**config.mk**
```make
export PLATFORM = asap7
export DESIGN_NAME = inv_key_expansion
export DESIGN_NICKNAME = d
export VERILOG_FILES = /design/src/rtl/inv_key_expansion.sv
export SDC_FILE = /design/constraint.sdc
export NUM_CORES = 2
export LEC_CHECK = 0
export ABC_AREA = 1
export BUFFER_PORTS_ARGS = -buffer_cell BUFx4_ASAP7_75t_R
export CELL_PAD_IN_SITES_DETAIL_PLACEMENT = 2
export CELL_PAD_IN_SITES_GLOBAL_PLACEMENT = 2
export CORE_MARGIN = 1.2
export CORE_UTILIZATION = 45
export CORNER = BC
export DETAILED_ROUTE_END_ITERATION = 6
export GPL_TIMING_DRIVEN = 0
export PLACE_DENSITY = 0.95
export SLEW_MARGIN = 20
export SYNTH_ARGS = -nofsm -noshare
export SYNTH_HDL_FRONTEND = slang
export SYNTH_SLANG_ARGS = --single-unit
export TNS_END_PERCENT = 5
```
**constraint.sdc**
```tcl
# times in ps, capacitances in fF
create_clock -name clk -period 4110 [get_ports clk]
set_input_delay 205.5 -clock clk [delete_from_list [all_inputs] [get_ports clk]]
set_output_delay 205.5 -clock clk [all_outputs]
set_load 1 [all_outputs]
```
**src/rtl/inv_key_expansion.sv**
```systemverilog
// Reverse AES-128 key schedule: takes the round-10 key and emits round keys 10 down to 0,
// one per valid/ready handshake, with a registered SubWord stage between steps.
module inv_key_expansion #(
  parameter int unsigned KEY_SIZE  = 128,
  parameter int unsigned ROUNDS    = 10,
  parameter int unsigned WORD_SIZE = 32
) (
  input  logic                      clk,
  input  logic                      rst_n,
  input  logic                      start,
  input  logic [KEY_SIZE-1:0]       last_key,
  output logic [KEY_SIZE-1:0]       key_out,
  output logic [$clog2(ROUNDS):0]   key_round,
  output logic                      key_valid,
  input  logic                      key_ready,
  output logic                      busy,
  output logic                      done
);

  localparam int unsigned RW = $clog2(ROUNDS) + 1;

  typedef enum logic [2:0] {StIdle, StEmit, StCalcA, StCalcB, StDone} state_e;

  state_e               state;
  logic [KEY_SIZE-1:0]  key_r;
  logic [RW-1:0]        round_r;
  logic [WORD_SIZE-1:0] sub_r;

  logic [WORD_SIZE-1:0] w0, w1, w2, w3, t3, rot_t3, sub_next, rcon_word;

  function automatic logic [7:0] gf_mul(input logic [7:0] a, input logic [7:0] b);
    logic [7:0] p;
    logic [7:0] x;
    p = 8'h00;
    x = a;
    for (int i = 0; i < 8; i++) begin
      if (b[i]) p = p ^ x;
      x = {x[6:0], 1'b0} ^ (x[7] ? 8'h1b : 8'h00);
    end
    return p;
  endfunction

  // S-box = affine(x^254) in GF(2^8); x^254 is the multiplicative inverse (0 maps to 0).
  function automatic logic [7:0] sbox(input logic [7:0] b);
    logic [7:0] p;
    logic [7:0] inv;
    p   = b;
    inv = 8'h01;
    for (int i = 1; i < 8; i++) begin
      p   = gf_mul(p, p);
      inv = gf_mul(inv, p);
    end
    return inv ^ {inv[6:0], inv[7]} ^ {inv[5:0], inv[7:6]} ^ {inv[4:0], inv[7:5]}
               ^ {inv[3:0], inv[7:4]} ^ 8'h63;
  endfunction

  function automatic logic [WORD_SIZE-1:0] sub_word(input logic [WORD_SIZE-1:0] w);
    logic [WORD_SIZE-1:0] r;
    r = '0;
    for (int i = 0; i < int'(WORD_SIZE / 8); i++) begin
      r[8*i +: 8] = sbox(w[8*i +: 8]);
    end
    return r;
  endfunction

  function automatic logic [7:0] rcon(input logic [RW-1:0] r);
    logic [7:0] c;
    case (r)
      RW'(1):  c = 8'h01;
      RW'(2):  c = 8'h02;
      RW'(3):  c = 8'h04;
      RW'(4):  c = 8'h08;
      RW'(5):  c = 8'h10;
      RW'(6):  c = 8'h20;
      RW'(7):  c = 8'h40;
      RW'(8):  c = 8'h80;
      RW'(9):  c = 8'h1b;
      RW'(10): c = 8'h36;
      default: c = 8'h00;
    endcase
    return c;
  endfunction

  always_comb begin
    w0        = key_r[KEY_SIZE-1 -: WORD_SIZE];
    w1        = key_r[KEY_SIZE-WORD_SIZE-1 -: WORD_SIZE];
    w2        = key_r[KEY_SIZE-2*WORD_SIZE-1 -: WORD_SIZE];
    w3        = key_r[KEY_SIZE-3*WORD_SIZE-1 -: WORD_SIZE];
    t3        = w2 ^ w3;
    rot_t3    = {t3[WORD_SIZE-9:0], t3[WORD_SIZE-1 -: 8]};
    sub_next  = sub_word(rot_t3);
    rcon_word = {rcon(round_r), {(WORD_SIZE-8){1'b0}}};
  end

  assign key_out   = key_r;
  assign key_round = round_r;

  always_ff @(posedge clk or negedge rst_n) begin
    if (!rst_n) begin
      state     <= StIdle;
      key_r     <= '0;
      round_r   <= '0;
      sub_r     <= '0;
      key_valid <= 1'b0;
      busy      <= 1'b0;
      done      <= 1'b0;
    end else begin
      case (state)
        StIdle: begin
          if (start) begin
            key_r     <= last_key;
            round_r   <= RW'(ROUNDS);
            key_valid <= 1'b1;
            busy      <= 1'b1;
            state     <= StEmit;
          end
        end
        StEmit: begin
          if (key_ready) begin
            key_valid <= 1'b0;
            if (round_r == '0) begin
              done  <= 1'b1;
              state <= StDone;
            end else begin
              state <= StCalcA;
            end
          end
        end
        StCalcA: begin
          sub_r <= sub_next;
          state <= StCalcB;
        end
        StCalcB: begin
          key_r     <= {w0 ^ sub_r ^ rcon_word, w0 ^ w1, w1 ^ w2, w2 ^ w3};
          round_r   <= round_r - RW'(1);
          key_valid <= 1'b1;
          state     <= StEmit;
        end
        StDone: begin
          done  <= 1'b0;
          busy  <= 1'b0;
          state <= StIdle;
        end
        default: state <= StIdle;
      endcase
    end
  end

endmodule

```
==> out/results.tsv <==
metric	value	unit
Gate Count Post-Synth	12776	
Post-DP HPWL	39.8	mm
gp weighted congestion	0.616	
largest net degree at the start of global routing	63	
Core Rows	208	
DRC violations left	0	
most frequent cells in the layout	NAND2x1, NOR2x1, XOR2x2	
area leader, netlist	XOR2x2	
setup_tns	0	ps
CTS sink count	171	
number of inserted diodes	0	
post-synthesis simple-gate area fraction	35.6	%
Synth Cell Area	1440	um^2
Hold Fails Final Rpt	0	
syn avg cell area	0.113	um^2
Num CTS Buffers	25	
Congestion Overflow GR	0	
Worst-Margin Slew	171	ps
die area	3480	um^2
crit path max fanout	10	
fillers	21535	
Most Frequent Cell on Critical Path	XOR2x2	
CP bufs+invs	5	
r2r setup slk	2448	ps
Skew-Pair Late Insertion Delay	77	ps
Crit. End Element	flop	
fin. max-slew vios	0	
initial DRC count	1442	
Slowest cell on crit path	DFFASRHQNx1	
# IOs	268	
Worst Path Arrival	1709	ps
crit-path leading delay family	XOR/XNOR gates	
area of the multi-input gates	1310	um^2
ys async rst share	100	%
RSZ-0062 raised after global routing	false	
YS warnings	1	
ANT nets after route	0	
Hold Crit Depth	2	
Hold-fix buffers, CTS	0	
WHS Endpoint	key_out[97]	
Layout area overhead	4.42	%
clk buf depth	3	
ys flop type	DFFASRHQNx1	
setup bufs post-CTS	0	
commonest non-fill, non-tap cell in the layout	NAND2x1	
via-per-instance ratio	8.27	
main combinational cell family by area after synthesis	simple AND/OR/NAND/NOR gates	
fmax	0.602	GHz
H-Tree Depth	4	
max incr delay on CP	64	ps
R2R depth	58	
Hold Crit Class	flop to flop	
vias in the first global route	111300	
Post-Route WL	46.4	mm
via count	114693	
CTS tree	done	
gr usage total	15.5	%
worst-case clock skew	16.2	ps
clock slew at reported path FFs	9	ps
CP Class	flop to flop	
first-pass GRT wire length	67.6	mm
IO Port Bufs	267	
nets@finish	13374	
First-pass DRT Iterations	5	
clock root buffer	BUFx16f	
average routed wire per standard cell	3.35	um
Max Cap Viol	0	
Netlist cell types	44	
Critical R2R Capture	sub_r[9]	
relative slew slack	46.4	%
cell area after layout	1500	um^2
core area	3170	um^2
sequential area share after synthesis	4.50	%
synth top area cells	XOR2x2, NAND2x1, AOI21x1	
min-delay src	sub_r[1]	
starting density of the core	45.4	%
Crit path required time	4157	ps
CP startpoint kind	flop	
xor and xnor area share after synthesis	25.6	%
Synth top area share	19.1	%
DIE HEIGHT	59.0	um
CTS resizes	0	
register area	64.8	um^2
share of cells above drive strength 1	27.1	%
post-route clock period utilization	40.4	%
compound-cell area share of the yosys netlist	29.5	%
setup violators final	0	
reg2reg start	key_out[35]	
total placed instance area	1490	um^2
final core occ	47.4	%
post-synthesis adder-cell area fraction	0	%
status	finished clean	
Tmin final	1662	ps
flops & latches, synth	171	
die width	59.0	um
-- per-stage QoR --
stage                     hold slack, ps  setup slack, ps  cells
after floorplan                     46.8             2685  12946
after CTS                           48.2             2474  13872
after global routing                47.1             2412  13872
after global placement              47.0             2513  13839
final                               45.4             2448  13872
after detailed placement            48.1             2488  13841
-- synthesized netlist by cell type, drive strengths merged, types with 64 or more instances --
library cell / number
NAND2: 2362
NOR2: 2081
XOR2: 1748
AOI21: 1635
OAI21: 1557
INV: 1021
XNOR2: 544
NAND3: 357
AO21: 295
BUF: 274
AND2: 266
DFFASRHQN: 171
NOR3: 111
AND3: 98
OA211: 87
OA21: 64
-- final cells by class --
type,instances,area share [%]
inverters,1021,3.04
plain buffers,274,1.53
flip-flops and latches,171,4.31
multi-input cells,11309,86.9
tie cells,171,0.497
well taps,626,1.21
clock buffers,31,0.666
repair buffers,269,1.86
-- flip-flops by register name, summed over array words and instances, names as in the netlist --
signal,count
key_round,5
key_valid,1
done,1
busy,1
sub_r,32
state,3
key_out,128
-- cell families (layout without fill, tap and decap cells) --
group           Yosys count  after routing
compound gates         3712           3712
xor+xnor               2292           2292
buf+inv                1295           1595
simple gates           5305           5305
flops                   171            171
other cells               1            171
-- worst max path at each step --
stage / startpoint / to / slack (ps) / cells after the start
final: key_out[35] / sub_r[9] / 2448 / 58
after global routing: key_out[55] / sub_r[27] / 2412 / 62
after CTS: key_out[55] / sub_r[27] / 2474 / 62
after detailed placement: key_out[55] / sub_r[27] / 2488 / 62
after global placement: key_out[55] / sub_r[27] / 2513 / 62
after floorplan: key_out[55] / sub_r[27] / 2685 / 58
-- worst reg2reg max path: cells and delay by family, from the launching register on --
| family | cells | stage delay [ps] |
|---|---|---|
| xor+xnor | 20 | 695 |
| simple gates | 21 | 497 |
| compound gates | 12 | 265 |
| buf+inv | 5 | 116 |
| flops | 1 | 64 |
-- metal layers --
layer	routed length [um]	vias up	global-route usage, %
M1	-	42251	-
M2	16800	66516	33.9
M3	24100	5386	34.1
M4	4330	520	3.86
M5	1160	14	2.40
M6	4	6	0
M7	42	-	0.120
Power is left out: the tool's default activity adds up to more than one toggle a clock period on the data nets, which glitch-free logic cannot reach.
